File: src/rtl/usb_link_pkg.sv
// usb_link_pkg: shared types, widths and the round-robin helper for the
// usb_link_sched FT245 bridge scheduler.
//   tx_state_e : TX frame sequencer states
//   frame_w()  : bytes -> bit width of a bridge frame
//   hdr_lsb()  : LSB position of the routing header byte in an RX frame
//   rr_next()  : first requester at or after ptr (ascending, wrapping)
package usb_link_pkg;

  localparam int unsigned BYTE_W   = 8;
  localparam int unsigned HDR_W    = BYTE_W;
  localparam int unsigned MAX_NREQ = 8;

  typedef enum logic [1:0] {
    IDLE,
    LOAD,
    WAIT,
    DONE
  } tx_state_e;

  function automatic int unsigned frame_w(input int unsigned nbytes);
    return BYTE_W * nbytes;
  endfunction

  // Header is the most significant byte of an RX frame.
  function automatic int unsigned hdr_lsb(input int unsigned rx_w);
    return rx_w - HDR_W;
  endfunction

  // Returns the first set req bit at or after ptr, wrapping modulo n.
  // Returns 0 when no bit is set; callers qualify with an any flag.
  function automatic logic [2:0] rr_next(input logic [2:0] ptr,
                                         input logic [MAX_NREQ-1:0] req,
                                         input int unsigned n);
    logic [2:0] idx;
    logic [2:0] gnt;
    logic       found;
    idx   = ptr;
    gnt   = '0;
    found = 1'b0;
    for (int unsigned k = 0; k < MAX_NREQ; k++) begin
      if (k < n) begin
        if (!found && req[idx]) begin
          gnt   = idx;
          found = 1'b1;
        end
        idx = (idx == 3'(n - 1)) ? 3'd0 : idx + 3'd1;
      end
    end
    return gnt;
  endfunction

endpackage

File: src/rtl/rr_arbiter.sv
// rr_arbiter: combinational round-robin picker.
//   req     : per-requester request bits
//   ptr     : index where the search starts
//   en      : qualifies any (grant only taken when enabled)
//   gnt_idx : winning index (valid when any=1)
//   any     : en and at least one request present
module rr_arbiter
  import usb_link_pkg::*;
#(
  parameter int unsigned NReq = 4
) (
  input  logic [NReq-1:0]         req,
  input  logic [$clog2(NReq)-1:0] ptr,
  input  logic                    en,
  output logic [$clog2(NReq)-1:0] gnt_idx,
  output logic                    any
);

  localparam int unsigned PW = $clog2(NReq);

  logic [MAX_NREQ-1:0] req_ext;
  logic [2:0]          ptr_ext;

  always_comb begin
    req_ext            = '0;
    req_ext[NReq-1:0]  = req;
    ptr_ext            = '0;
    ptr_ext[PW-1:0]    = ptr;
    gnt_idx            = PW'(rr_next(ptr_ext, req_ext, NReq));
    any                = en && (|req);
  end

endmodule

File: src/rtl/usb_link_sched.sv
// usb_link_sched: shares one FT245 FIFO bridge between NReq requesters.
//   TX: round-robin arbitration of req/req_dat, frame sequencing towards the
//       bridge (txd/flg, completion on snt), ack per requester, watchdog abort
//       reported on tx_err.
//   RX: each bridge frame (rxd/rcv) is routed by its header byte to one
//       requester (rx_vld one-hot, rx_dat = payload) or dropped (rx_err).
// All outputs are registered.
module usb_link_sched
  import usb_link_pkg::*;
#(
  parameter int unsigned NReq   = 4,
  parameter int unsigned TxBCnt = 2,
  parameter int unsigned RxBCnt = 5,
  parameter int unsigned ClkFrq = 200000000,
  parameter int unsigned TimOut = ClkFrq / 100
) (
  input  logic                                  clk,
  input  logic                                  rst_n,
  input  logic [NReq-1:0]                       req,
  input  logic [NReq*frame_w(TxBCnt)-1:0]       req_dat,
  output logic [NReq-1:0]                       ack,
  output logic                                  tx_err,
  output logic [frame_w(TxBCnt)-1:0]            txd,
  output logic                                  flg,
  input  logic                                  snt,
  input  logic [frame_w(RxBCnt)-1:0]            rxd,
  input  logic                                  rcv,
  output logic [frame_w(RxBCnt)-HDR_W-1:0]      rx_dat,
  output logic [NReq-1:0]                       rx_vld,
  output logic                                  rx_err
);

  localparam int unsigned TxW    = frame_w(TxBCnt);
  localparam int unsigned RxW    = frame_w(RxBCnt);
  localparam int unsigned HdrLsb = hdr_lsb(RxW);
  localparam int unsigned PW     = $clog2(NReq);
  localparam int unsigned WW     = $clog2(TimOut + 1);
  localparam logic [WW-1:0] WdogLim = WW'(TimOut);
  localparam logic [PW-1:0] LastIdx = PW'(NReq - 1);

  tx_state_e         state_q, state_d;
  logic [PW-1:0]     ptr_q, ptr_d;
  logic [PW-1:0]     sel_q, sel_d;
  logic [WW-1:0]     wdog_q, wdog_d;
  logic [TxW-1:0]    txd_q, txd_d;
  logic              flg_q, flg_d;
  logic [NReq-1:0]   ack_q, ack_d;
  logic              tx_err_q, tx_err_d;

  logic [HdrLsb-1:0] rx_dat_q, rx_dat_d;
  logic [NReq-1:0]   rx_vld_q, rx_vld_d;
  logic              rx_err_q, rx_err_d;
  logic [HDR_W-1:0]  hdr;

  logic [PW-1:0]     gnt_idx;
  logic              gnt_any;
  logic              arb_en;
  logic [PW-1:0]     sel_inc;

  // The cycle carrying the tx_err pulse is kept out of arbitration so an
  // abort costs the same turnaround as a normal DONE cycle.
  assign arb_en  = (state_q == IDLE) && !tx_err_q;
  assign sel_inc = (sel_q == LastIdx) ? '0 : sel_q + 1'b1;

  rr_arbiter #(
    .NReq(NReq)
  ) u_arb (
    .req     (req),
    .ptr     (ptr_q),
    .en      (arb_en),
    .gnt_idx (gnt_idx),
    .any     (gnt_any)
  );

  always_comb begin
    state_d  = state_q;
    ptr_d    = ptr_q;
    sel_d    = sel_q;
    wdog_d   = wdog_q;
    txd_d    = txd_q;
    flg_d    = 1'b0;
    ack_d    = '0;
    tx_err_d = 1'b0;
    case (state_q)
      IDLE: begin
        wdog_d = '0;
        if (gnt_any) begin
          sel_d   = gnt_idx;
          txd_d   = req_dat[gnt_idx*TxW +: TxW];
          flg_d   = 1'b1;
          state_d = LOAD;
        end
      end
      LOAD: begin
        // Counting from LOAD puts wdog==TimOut exactly TimOut cycles after
        // the strobe, so the registered tx_err lands at LOAD+TimOut+1.
        wdog_d  = wdog_q + 1'b1;
        state_d = WAIT;
      end
      WAIT: begin
        if (snt) begin
          ack_d[sel_q] = 1'b1;
          wdog_d       = '0;
          state_d      = DONE;
        end else if (wdog_q == WdogLim) begin
          tx_err_d = 1'b1;
          wdog_d   = '0;
          ptr_d    = sel_inc;
          state_d  = IDLE;
        end else begin
          wdog_d = wdog_q + 1'b1;
        end
      end
      DONE: begin
        ptr_d   = sel_inc;
        state_d = IDLE;
      end
      default: state_d = IDLE;
    endcase
  end

  always_comb begin
    hdr      = rxd[RxW-1 -: HDR_W];
    rx_dat_d = rx_dat_q;
    rx_vld_d = '0;
    rx_err_d = 1'b0;
    if (rcv) begin
      if (hdr < HDR_W'(NReq)) begin
        rx_dat_d              = rxd[HdrLsb-1:0];
        rx_vld_d[hdr[PW-1:0]] = 1'b1;
      end else begin
        rx_err_d = 1'b1;
      end
    end
  end

  always_ff @(posedge clk) begin
    if (!rst_n) begin
      state_q  <= IDLE;
      ptr_q    <= '0;
      sel_q    <= '0;
      wdog_q   <= '0;
      txd_q    <= '0;
      flg_q    <= 1'b0;
      ack_q    <= '0;
      tx_err_q <= 1'b0;
      rx_dat_q <= '0;
      rx_vld_q <= '0;
      rx_err_q <= 1'b0;
    end else begin
      state_q  <= state_d;
      ptr_q    <= ptr_d;
      sel_q    <= sel_d;
      wdog_q   <= wdog_d;
      txd_q    <= txd_d;
      flg_q    <= flg_d;
      ack_q    <= ack_d;
      tx_err_q <= tx_err_d;
      rx_dat_q <= rx_dat_d;
      rx_vld_q <= rx_vld_d;
      rx_err_q <= rx_err_d;
    end
  end

  assign txd    = txd_q;
  assign flg    = flg_q;
  assign ack    = ack_q;
  assign tx_err = tx_err_q;
  assign rx_dat = rx_dat_q;
  assign rx_vld = rx_vld_q;
  assign rx_err = rx_err_q;

endmodule

File: config.mk
export PLATFORM = ihp-sg13g2
export DESIGN_NAME = usb_link_sched
export DESIGN_NICKNAME = d
export VERILOG_FILES = /design/src/rtl/usb_link_pkg.sv /design/src/rtl/rr_arbiter.sv /design/src/rtl/usb_link_sched.sv
export SDC_FILE = /design/constraint.sdc
export NUM_CORES = 1
export LEC_CHECK = 0
export BUFFER_PORTS_ARGS = -buffer_cell sg13g2_buf_2
export CORE_UTILIZATION = 40
export CTS_CLUSTER_DIAMETER = 100
export DETAILED_ROUTE_END_ITERATION = 6
export GPL_ROUTABILITY_DRIVEN = 0
export GPL_TIMING_DRIVEN = 0
export PLACE_DENSITY = 0.72
export SETUP_SLACK_MARGIN = 0.4
export SYNTH_ARGS = -nofsm -noshare
export SYNTH_HDL_FRONTEND = slang
export SYNTH_SLANG_ARGS = --single-unit
File: constraint.sdc
create_clock -name clk -period 1.85 [get_ports clk]
set_input_delay 0 -clock clk [delete_from_list [all_inputs] [get_ports clk]]
set_output_delay 0 -clock clk [all_outputs]
set_load 0.01 [all_outputs]
---- Yosys cells after proc, flatten, opt, wreduce, memory -nomap -nowiden ----
Index checks and enable logic that the tools add are counted.
storage, ports and cells
  input bits .............................. 112
  word-level logic and storage cells ...... 100
  flip-flop bits (word level) ............. 86
  output and inout bits ................... 59
cells by class
  multiplexer cells ....................... 36
  add/subtract/negate cells ............... 5
  shift-type cells ........................ 1
  $lt $le $gt $ge ......................... 9
  reduce and logical (&&, ||, !) cells .... 24
  bitwise operators ....................... 2
  eq/ne operators ......................... 12
operator list
  operator                                                     number
  variable part select 64 x 7 -> 16 bit                        1
  one-hot mux 21 bit (3 select lines)                          1
  two-way mux 21 bit                                           2
  adder 21 x 1 -> 21 bit (second input constant)               1
  == test 21 bit (second input constant)                       1
  two-way mux 2 bit                                            10
  less-than comparator 3 x 4 -> 1 bit (second input constant)  3
  two-way mux 1 bit                                            12
  AND reduction 2 bit                                          5
  binary-select mux 1 bit (select 3 bit)                       3
  two-way mux 3 bit                                            3
  AND reduction 3 bit                                          3
  == test 2 bit (second input constant)                        4
  less-than comparator 8 x 3 -> 1 bit (second input constant)  1
  one-hot mux 2 bit (4 select lines)                           1
  logical AND 1 bit                                            7
  adder 3 x 1 -> 3 bit (second input constant)                 2
  == test 3 x 2 -> 1 bit (second input constant)               2
  less-than comparator 2 x 3 -> 1 bit (second input constant)  2
  inequality test 2 bit (second input constant)                3
  demux 1 bit (select 2 bit)                                   2
  >= comparator 2 x 1 -> 1 bit (second input constant)         2
  zero test 1 bit                                              4
  less-than comparator 2 x 4 -> 1 bit (second input constant)  1
  12 further kinds                                             13

---- Longest topological paths before layout ----
Gate-level depths: netlist of run 1.
  word-level depth ........................ 13
  gate-level depth with buffers ........... 9
  gate-level depth less buffers ........... 6

---- Hierarchy ----
From an unflattened synthesis of run 1, not the netlist that was laid out.
second synthesis, totals
  cells, all modules ...................... 477
  area, all modules ....................... 8360.6 um^2
by module, submodules not included
  module          area each (um^2)  cells an instance  times used  seq. area each (um^2)
  usb_link_sched  8226.3            463                1           4213.0
  rr_arbiter      134.3             14                 1           0.0

---- Least setup slack after synthesis of run 1 ----
Ideal clock, no wire load.
  kind .................................... reg-to-reg
  start point ............................. reg wdog_q[2]
  end point ............................... reg wdog_q[18]
  arrival ................................. 1.163 ns
  slack ................................... 0.567 ns
  required time ........................... 1.730 ns
  cell stages (with the launch flop) ...... 8
  clock period less this slack ............ 1.283 ns
  library setup time ...................... 0.120 ns
  path buffers ............................ 1
  path through ............................ dfrbpq_1 -> and4_1 -> buf_8 -> nand3_1 -> nor4_2 -> nand4_1 -> xor2_1 -> nor2_2
between the ends
  longest elaborated chain between the ends .. 4
  elaborated cells on any way between the ends .. 5
  those cells by class .................... 1 x add/sub; 1 x eq/ne; 3 x mux
ends and longest elaborated chain
  element                                                   RTL line                                                            RTL
  start, declared                                           usb_link_sched.sv:44                                                logic [WW-1:0] wdog_q, wdog_d;
  start signal, assigned                                    usb_link_sched.sv:154                                               wdog_q <= wdog_d;
  adder 21 x 1 -> 21 bit or == test 21 bit (tied branches)  usb_link_sched.sv:97, usb_link_sched.sv:111, usb_link_sched.sv:105
  two-way mux 21 bit                                        usb_link_sched.sv:105                                               end else if (wdog_q == WdogLim) begin
  two-way mux 21 bit                                        usb_link_sched.sv:101                                               if (snt) begin
  one-hot mux 21 bit (3 select lines) *                     usb_link_sched.sv:84                                                case (state_q)
Every way passes the cells marked *; elsewhere a longest branch is shown, timed or not.
A chain may end at the register's enable or synchronous reset.

---- Worst setup path in the final report of run 1 ----
  start point ............................. reg state_q[0]
  end point ............................... reg wdog_q[8]
between the ends
  longest elaborated chain between the ends .. 2
  elaborated cells on any way between the ends .. 5
  those cells by class .................... 2 x eq/ne; 1 x mux; 2 x reduce/logical
ends and longest elaborated chain
  element                                                                    RTL line               RTL
  start, declared                                                            usb_link_sched.sv:41   tx_state_e state_q, state_d;
  start signal, assigned                                                     usb_link_sched.sv:151  state_q <= state_d;
  == test 2 bit, or another cell as far along                                usb_link_sched.sv:84
  one-hot mux 21 bit (3 select lines) or nonzero test 3 bit (tied branches)  -
Parallel ways exist; a longest one is shown, timed or not.

==> impl_metrics.ini, run 1 <==
[outcome]
status = complete, but fails checks
violations = max-fanout violations

[clocking]
htree_levels = 4
insertion_delay_ps = 290
cts-root-buf = buf_8
cts_tree = built
clock_path_buffers = 2
cts-buffers-inserted = 17
clock_sinks = 86
clk_pin_slew_ps = 30

[floorplanning]
taps = 0
dieArea_um2 = 31400
fp.dieH_um = 177
io_pins = 171
start_util_pct = 40.9
die_w_um = 177
rows = 37
core-area_um2 = 19800

[yosys]
netlist_top_cells_area = dfrbpq_1, mux2_1, nand2_1
synth_common_cells = dfrbpq_1, mux2_1, nand2_1
synth.most_common_cell = dfrbpq_1
ys_ff_latch = 86
synth_ff_type = dfrbpq_1
yosysTopAreaCell = dfrbpq_1
ys_seq_area_share_pct = 52.0
avgSynthCellArea_um2 = 18.2
synthesis.area_um2 = 8100
synth.top_cell.area_share_pct = 52.0
yosys.cell_types.count = 33
syn_inst = 445
ys_warn_count = 1

[global_routing]
grt_max_degree = 17
grt_first_pass_wirelength_mm = 32.4
top_usage_layer = Metal2
metal4_usage_pct = 0.446
antenna_found_initial = 0
use_metal2_pct = 25.9
first_global_vias = 4549
grt_use_total_pct = 9.29
gr-total-overflow = 0
grtUsagemetal3_pct = 12.4

[detailed_routing]
avgRoutedWirePerCell_um = 25.6
drt-initial-drc-count = 305
drc = 0
metal2Wirelength_mm = 12.3
wl_metal3_mm = 8.10
dr_total_vias = 4589
wirelength_mm = 21.9
first_pass_iters = 5
antenna_left = 0
via_per_inst = 5.37
metal4WireLength_mm = 1.49

[sta]
clock.fmax_mhz = 706
timing_hold_violations_final = 0
rsz0062_at_grt = yes
worstMarginPinSlew_ps = 260
drv_fanout = 1
slew_violations = 0
hold_ws_ps = 16.3
slew_headroom_pct = 89.6
period_minus_slack_ps = 1420
tns_ps = 0
timing.final.crit_share_pct = 76.6
setup_viol = 0
finClkSkew_ps = 5.25

[power]
power_mw = 5.13
ir_worst_vdd_mv = 10.1
leakagePower_nw = 549
p_per_area_nw_per_um2 = 397

[final_layout]
diodes = 0
fin_cells = 855
finalNetCount = 959
drive_gt1_share_pct = 25.6
fillCellCount = 910
regArea_um2 = 4210
multi_input_area_um2 = 3520
syn2layout_area_growth_pct = 59.5

[setup_path]
critPathMostFrequentCell = buf_1
cp-start-kind = flop
path_delay_family = buffers and inverters
path_buf_inv = 10
cpPeakStageDelay_ps = 170
critPathSlowestCell = dfrbpq_1
required_ps = 2030
crit_chain = buf_4 > buf_4 > nand2_2 > buf_8 > buf_8 > nand3_1 > buf_1 > buf_1 > buf_1 > buf_1 > buf_1 > buf_1 > nor2_1 > xnor2_1 > nor2_1
crit_fanout = 8
path_class = reg2reg
worstPathArrival_ps = 1590
endpoint_kind = flop

[placed_design]
hpwl_mm = 14.6
portBuffers = 169
dp.cells = 719

[flow_run]
cap_violations = 0

[min_path]
hold_path.class = in2reg
## logic make-up (layout without fill, tap and decap cells)
family,Yosys count,count (layout),share of synthesized area (%)
XOR/XNOR,10,10,1.79
buffers and inverters,44,369,4.55
multiplexers,67,67,15.0
other,1,86,0.0897
AND/OR/NAND/NOR,184,184,19.9
AO/OA/AOI/OAI,53,53,6.62
flip-flops,86,86,52.0
## power breakdown
group | switching [mW] | total (mW) | internal [mW]
registers | 0.0262 | 2.64 | 2.61
clock network | 0.590 | 1.90 | 1.31
logic | 0.259 | 0.597 | 0.337
total | 0.875 | 5.13 | 4.25
## worst reg2reg max path, stage delays in order (launching register included)
cell      delay [ps]
dfrbpq_1         170
buf_4             70
buf_4             90
nand2_2           40
buf_8             70
buf_8             70
nand3_1          110
buf_1            100
buf_1             70
buf_1             70
buf_1             70
buf_1             70
buf_1             80
nor2_1            70
xnor2_1          100
nor2_1            50
## routing by layer
| metal | up-vias | part of all wire (%) |
|---|---|---|
| Metal2 | 2047 | 56 |
| Metal3 | 209 | 37 |
| Metal4 | 4 | 6.8 |
| Metal1 | 2329 | - |
| Metal5 | - | 0.037 |
## registers in the layout, summed over array words and instances (netlist names)
name / flops
ack: 4
rx_dat: 32
txd: 16
rx_err: 1
state_q: 2
rx_vld: 4
ptr_q: 2
wdog_q: 21
sel_q: 2
flg: 1
tx_err: 1
## cell usage in the layout (no fill, tap or decap), types with 14 or more instances in the layout
master	netlist	final
a22oi_1	21	21
tiehi	1	86
dfrbpq_1	86	85
mux2_1	67	67
nand2_1	50	49
o21ai_1	14	14
buf_2	10	183
buf_16	0	16
inv_1	13	23
and2_1	38	38
nor2_1	34	32
dlygate4sd3_1	0	95
buf_1	16	42
## stage by stage
stage          util (%)  setup WS, ps  cell area (µm²)
6_report           65.2           433            12900
5_1_grt            65.2           346            12900
4_1_cts            64.7           400            12800
3_5_place_dp       52.5           214            10400
3_3_place_gp       51.7           467            10200
2_1_floorplan         -           567             8710
## layout make-up
type	instances	area share (%)
buffer	31	2.32
timing repair buffer	298	26.1
tie	86	4.83
sequential	86	32.6
multi-input combinational	314	27.3
clock inverter	10	0.422
clock buffer	17	5.80
inverter	13	0.548
## repair_timing
action	in CTS	in global routing
hold buffers	94	1
pin swaps	2	3
hold endpoints to repair	61	1
endpoints found under the setup margin	18	22
setup buffers	9	5
gates resized for setup	5	13
## path summary, 6_finish.rpt
kind	slack (ps)	cells after the start	end	startpoint
max	430	15	wdog_q[8]$_SDFFE_PN0P_	state_q[0]$_SDFFE_PN0P_
min	20	4	txd[15]$_SDFFE_PN0P_	req_dat[31]
min reg2reg	330	2	txd[15]$_SDFFE_PN0P_	txd[15]$_SDFFE_PN0P_
max reg2reg	430	15	wdog_q[8]$_SDFFE_PN0P_	state_q[0]$_SDFFE_PN0P_
(Power assumes the default switching activity.)
==> run 2, diff against run 1 <==
==> constraint.sdc (replaced) <==
create_clock -name clk -period 1.35 [get_ports clk]
set_input_delay 0 -clock clk [delete_from_list [all_inputs] [get_ports clk]]
set_output_delay 0 -clock clk [all_outputs]
set_load 0.01 [all_outputs]
==> impl_metrics.ini, run 2 (same netlist as run 1, synthesis figures left out) <==
[detailed_routing]
metal4WireLength_mm = 2.16
via_per_inst = 5.68
first_pass_iters = 4
wl_metal3_mm = 9.84
metal2Wirelength_mm = 14.7
avgRoutedWirePerCell_um = 29.5
antenna_left = 0
drt-initial-drc-count = 386
drc = 0
wirelength_mm = 26.8
dr_total_vias = 5151

[power]
leakagePower_nw = 504
p_per_area_nw_per_um2 = 523
ir_worst_vdd_mv = 8.20
p_int_mw = 6.09
pwr-share-clk_pct = 36.2
p_sw_mw = 1.39
p_sw_share_pct = 18.6
pwr-share-comb_pct = 15.4
seq_power_share_pct = 48.4

[sta]
finClkSkew_ps = 1.71
setup_ws_ps = -72.8
clock.fmax_mhz = 703
rsz0062_at_grt = yes
drv_fanout = 1
worstMarginPinSlew_ps = 260
slew_violations = 0
period_minus_slack_ps = 1420
timing_hold_violations_final = 1
timing.final.crit_share_pct = 105
setup_viol = 23
slew_headroom_pct = 89.6
hold_ws_ps = -0.236

[clocking]
clock_sinks = 86
clock_path_buffers = 2
cts-buffers-inserted = 17
cts-root-buf = buf_8
cts_tree = built
insertion_delay_ps = 290
clk_pin_slew_ps = 30
htree_levels = 4

[final_layout]
layout.cells.most_common_list = buf_2, dlygate4sd3_1, tiehi, dfrbpq_1, mux2_1
layout_commonest_cell = buf_2
fillCellCount = 780
syn2layout_area_growth_pct = 76.8
drive_gt1_share_pct = 34.6
regArea_um2 = 4230
finalNetCount = 1006
multi_input_area_um2 = 3740
diodes = 0
largest_register_ffs = 32

[floorplanning]
fp.dieH_um = 177
start_util_pct = 40.9
core-area_um2 = 19800
io_pins = 171
rows = 37
dieArea_um2 = 31400
die_w_um = 177
taps = 0

[setup_path]
worstPathArrival_ps = 1590
crit_fanout = 5
required_ps = 1520
cpPeakStageDelay_ps = 210
path_buf_inv = 5
crit_chain = buf_8 > buf_16 > nand2_2 > buf_8 > buf_16 > nand3_1 > nor4_2 > buf_2 > nand3_1 > xor2_1 > nor2_1
path_delay_family = simple AND/OR/NAND/NOR gates
path_class = reg2reg
endpoint_kind = flop
cp-start-kind = flop
critPathSlowestCell = nor4_2

[placed_design]
portBuffers = 169
place_ws_ps = -324
hpwl_mm = 15.0

[global_routing]
grt_max_degree = 17
grt_use_total_pct = 10.3
antenna_found_initial = 0
gr-total-overflow = 0
grt_first_pass_wirelength_mm = 36.2
first_global_vias = 4975

[flow_run]
cap_violations = 0

[outcome]
status = complete, but fails checks
violations = negative hold slack, max-fanout violations, negative setup slack

[min_path]
hold_path.class = in2reg
[run 2: cell count changes in the layout (fill, tap and decap cells not counted), sizes merged]
cell,delta
dlygate4sd3,+1
buf,+51
[run 2: routing by layer]
metal   global-route usage, %  share of wire (%)  vias up
Metal5                      0               0.10        -
Metal4                  0.619                8.1        4
Metal3                   13.8                 37      291
Metal2                   28.3                 55     2429
Metal1                      -                  -     2427
[run 2: worst register-to-register path, stage delays in order, from the launching register on]
cell	delay, ps
dfrbpq_2	190
buf_8	80
buf_16	70
nand2_2	40
buf_8	80
buf_16	70
nand3_1	120
nor4_2	210
buf_2	150
nand3_1	100
xor2_1	130
nor2_1	60
[run 2: worst paths after layout]
check | from | end | slack (ps) | depth (start not counted)
min reg2reg | wdog_q[11]$_SDFFE_PN0P_ | wdog_q[11]$_SDFFE_PN0P_ | 340 | 2
max | state_q[0]$_SDFFE_PN0P_ | wdog_q[17]$_SDFFE_PN0P_ | -70 | 11
max reg2reg | state_q[0]$_SDFFE_PN0P_ | wdog_q[17]$_SDFFE_PN0P_ | -70 | 11
min | rst_n | flg$_SDFF_PN0_ | -0.2 | 3
[run 2: layout make-up]
class                      instances  share of cell area [%]
inverter                          13                   0.494
clock inverter                    10                   0.380
buffer                            31                    3.76
clock buffer                      22                    5.49
tie                               86                    4.36
sequential                        86                    29.5
multi-input combinational        314                    26.2
timing repair buffer             345                    29.8
[run 2: repair_timing]
action,CTS,global route
pin swaps,41,40
setup buffers,40,20
resized for setup,86,50
endpoints found under the setup margin,71,59
hold buffers,89,7
hold endpoints to repair,59,4
[run 2: stage by stage]
stage | power (mW) | TNS (ps) | util [%] | cell area (µm²) | std cells
3_3_place_gp | 4.23 | -6.49 | 52.6 | 10400 | 699
3_5_place_dp | 4.26 | -5490 | 53.3 | 10600 | 719
6_report | 7.48 | -480 | 72.3 | 14300 | 907
5_1_grt | 7.69 | -2620 | 72.3 | 14300 | 907
2_1_floorplan | 3.99 | 0 | - | 8880 | 530
4_1_cts | 7.30 | -1.05 | 69.3 | 13700 | 880
[run 2: power groups by stage]
stage          clock network [mW]  logic (mW)  registers [mW]
2_1_floorplan                   0       0.345            3.65
3_3_place_gp                    0       0.590            3.64
3_5_place_dp                    0       0.624            3.64
4_1_cts                      2.72       0.965            3.61
5_1_grt                      2.85        1.22            3.62
6_report                     2.71        1.15            3.62
==> run 3, diff against run 2 <==
--- a/config.mk
+++ b/config.mk
@@ -12,6 +12,7 @@
 export GPL_ROUTABILITY_DRIVEN = 0
 export GPL_TIMING_DRIVEN = 0
 export PLACE_DENSITY = 0.72
+export RECOVER_POWER = 100
 export SETUP_SLACK_MARGIN = 0.4
 export SYNTH_ARGS = -nofsm -noshare
 export SYNTH_HDL_FRONTEND = slang
==> impl_metrics.ini, run 3 (same netlist as run 1, synthesis figures left out) <==
[clocking]
insertion_delay_ps = 290
cts-root-buf = buf_8
htree_levels = 4
clk_pin_slew_ps = 30
clock_sinks = 86
cts_tree = built
cts-buffers-inserted = 17
clock_path_buffers = 2

[setup_path]
critPathSlowestCell = nor4_1
path_delay_family = simple AND/OR/NAND/NOR gates
path_class = reg2reg
crit_fanout = 4
path_depth = 10
crit_end = wdog_q[10]$_SDFFE_PN0P_
r2r_start = wdog_q[1]$_SDFFE_PN0P_
worstPathArrival_ps = 1640
reg2reg_to = wdog_q[10]$_SDFFE_PN0P_
setup.worst_path.start = wdog_q[1]$_SDFFE_PN0P_
required_ps = 1510
critPathMostFrequentCell = buf_1
endpoint_kind = flop
r2r_setup_slack_ps = -120
reg2regPathDepth = 10
crit_chain = buf_1 > nor4_1 > nand3b_1 > nor3_1 > nor2_2 > buf_1 > buf_1 > buf_1 > nor2_1 > nor4_2
path_buf_inv = 4
cpPeakStageDelay_ps = 220
cp-start-kind = flop

[global_routing]
gr-total-overflow = 0
grt_max_degree = 17
grt_first_pass_wirelength_mm = 36.2
antenna_found_initial = 0
grt_use_total_pct = 10.3
first_global_vias = 4975

[power]
power_mw = 7.45
ir_worst_vdd_mv = 31.7
leakagePower_nw = 504
p_per_area_nw_per_um2 = 531

[placed_design]
place_ws_ps = -324
hpwl_mm = 15.0
placed_area_um2 = 10600
dp.cells = 719
portBuffers = 169

[floorplanning]
die_w_um = 177
rows = 37
core-area_um2 = 19800
taps = 0
start_util_pct = 40.9
fp.dieH_um = 177
dieArea_um2 = 31400
io_pins = 171

[final_layout]
layout.cells.most_common_list = buf_2, buf_1, dlygate4sd3_1, tiehi, dfrbpq_1
final_area_um2 = 14000
syn2layout_area_growth_pct = 73.5
utilization_pct = 70.9
diodes = 0
fin_cells = 907
drive_gt1_share_pct = 26.2
finalNetCount = 1006
largest_register_ffs = 32
fillCellCount = 839

[sta]
timing.final.crit_share_pct = 109
finClkSkew_ps = 3.28
period_minus_slack_ps = 1470
slew_violations = 0
slew_headroom_pct = 89.6
setup_ws_ps = -124
rsz0062_at_grt = yes
clock.fmax_mhz = 678
drv_fanout = 1
timing_hold_violations_final = 0
worstMarginPinSlew_ps = 260
setup_viol = 34

[min_path]
hold_path.class = in2reg

[detailed_routing]
avgRoutedWirePerCell_um = 29.5
antenna_left = 0
first_pass_iters = 5
via_per_inst = 5.71
wirelength_mm = 26.8
drt-initial-drc-count = 405
dr_total_vias = 5182
drc = 0

[flow_run]
cap_violations = 0

[outcome]
status = complete, but fails checks
violations = max-fanout violations, negative setup slack
-- run 3: cell count changes in the layout (fill, tap and decap cells not counted) --
| cell | delta |
|---|---|
| nor2_2 | -1 |
| nand2_1 | +1 |
| nor3_2 | -2 |
| nand2b_1 | +1 |
| buf_8 | -6 |
| nor3_1 | +2 |
| buf_4 | -3 |
| nor2_1 | +1 |
| nand2_2 | -1 |
| nor4_1 | +1 |
| buf_1 | +70 |
| nor4_2 | -1 |
| buf_2 | -61 |
| nand2b_2 | -1 |
-- run 3: worst reg2reg max path, delay by kind of cell, from the launching register on --
family | cells | stage delay (ps)
buffers and inverters | 4 | 340
DFF | 1 | 190
and+or+nand+nor | 6 | 820
-- run 3: worst min path at each step --
| stage | slack, ps | end | cells after the start | start |
|---|---|---|---|---|
| floorplan | 60 | rx_vld[0]$_SDFF_PN0_ | 1 | rxd[33] |
| global placement | 130 | rx_vld[0]$_SDFF_PN0_ | 2 | rxd[32] |
| detailed placement | 140 | rx_vld[0]$_SDFF_PN0_ | 2 | rxd[33] |
| CTS | 0.2 | txd[1]$_SDFFE_PN0P_ | 4 | req_dat[17] |
| global route | -7 | txd[8]$_SDFFE_PN0P_ | 4 | req_dat[56] |
| finish | 9 | txd[8]$_SDFFE_PN0P_ | 4 | req_dat[56] |
-- run 3: through the flow --
stage               hold WS [ps]  TNS (ps)
floorplan                   57.9         0
detailed placement           141     -5490
global placement             132     -6.49
finish                      9.47     -1580
global route               -6.66     -4370
CTS                        0.187     -1.05
-- run 3: power breakdown --
| part | internal, mW | switching [mW] |
|---|---|---|
| registers | 3.58 | 0.0430 |
| clock network | 1.84 | 0.880 |
| logic | 0.650 | 0.467 |
| total | 6.06 | 1.39 |
-- run 3: area by class of cell --
class                           instances  area (µm²)  share of cell area (%)
Buffer                                 31         472                    3.36
Clock buffer                           22         786                    5.59
Inverter                               13        70.8                   0.504
Clock inverter                         10        54.4                   0.387
Tie cell                               86         624                    4.44
Sequential cell                        86        4230                    30.1
Multi-Input combinational cell        314        3710                    26.4
Timing Repair Buffer                  345        4110                    29.2
-- run 3: what timing repair did --
action / in CTS / in global routing
setup buffers: 40 / 20
setup endpoints to repair: 71 / 59
hold buffers: 89 / 7
gates resized for setup: 86 / 50
pin swaps: 41 / 40
hold endpoints to repair: 59 / 4
-- run 3: per-layer routing --
| layer | wire, µm | track usage, % |
|---|---|---|
| Metal5 | 46 | 0 |
| Metal2 | 14500 | 28.3 |
| Metal4 | 2320 | 0.619 |
| Metal3 | 9890 | 13.8 |
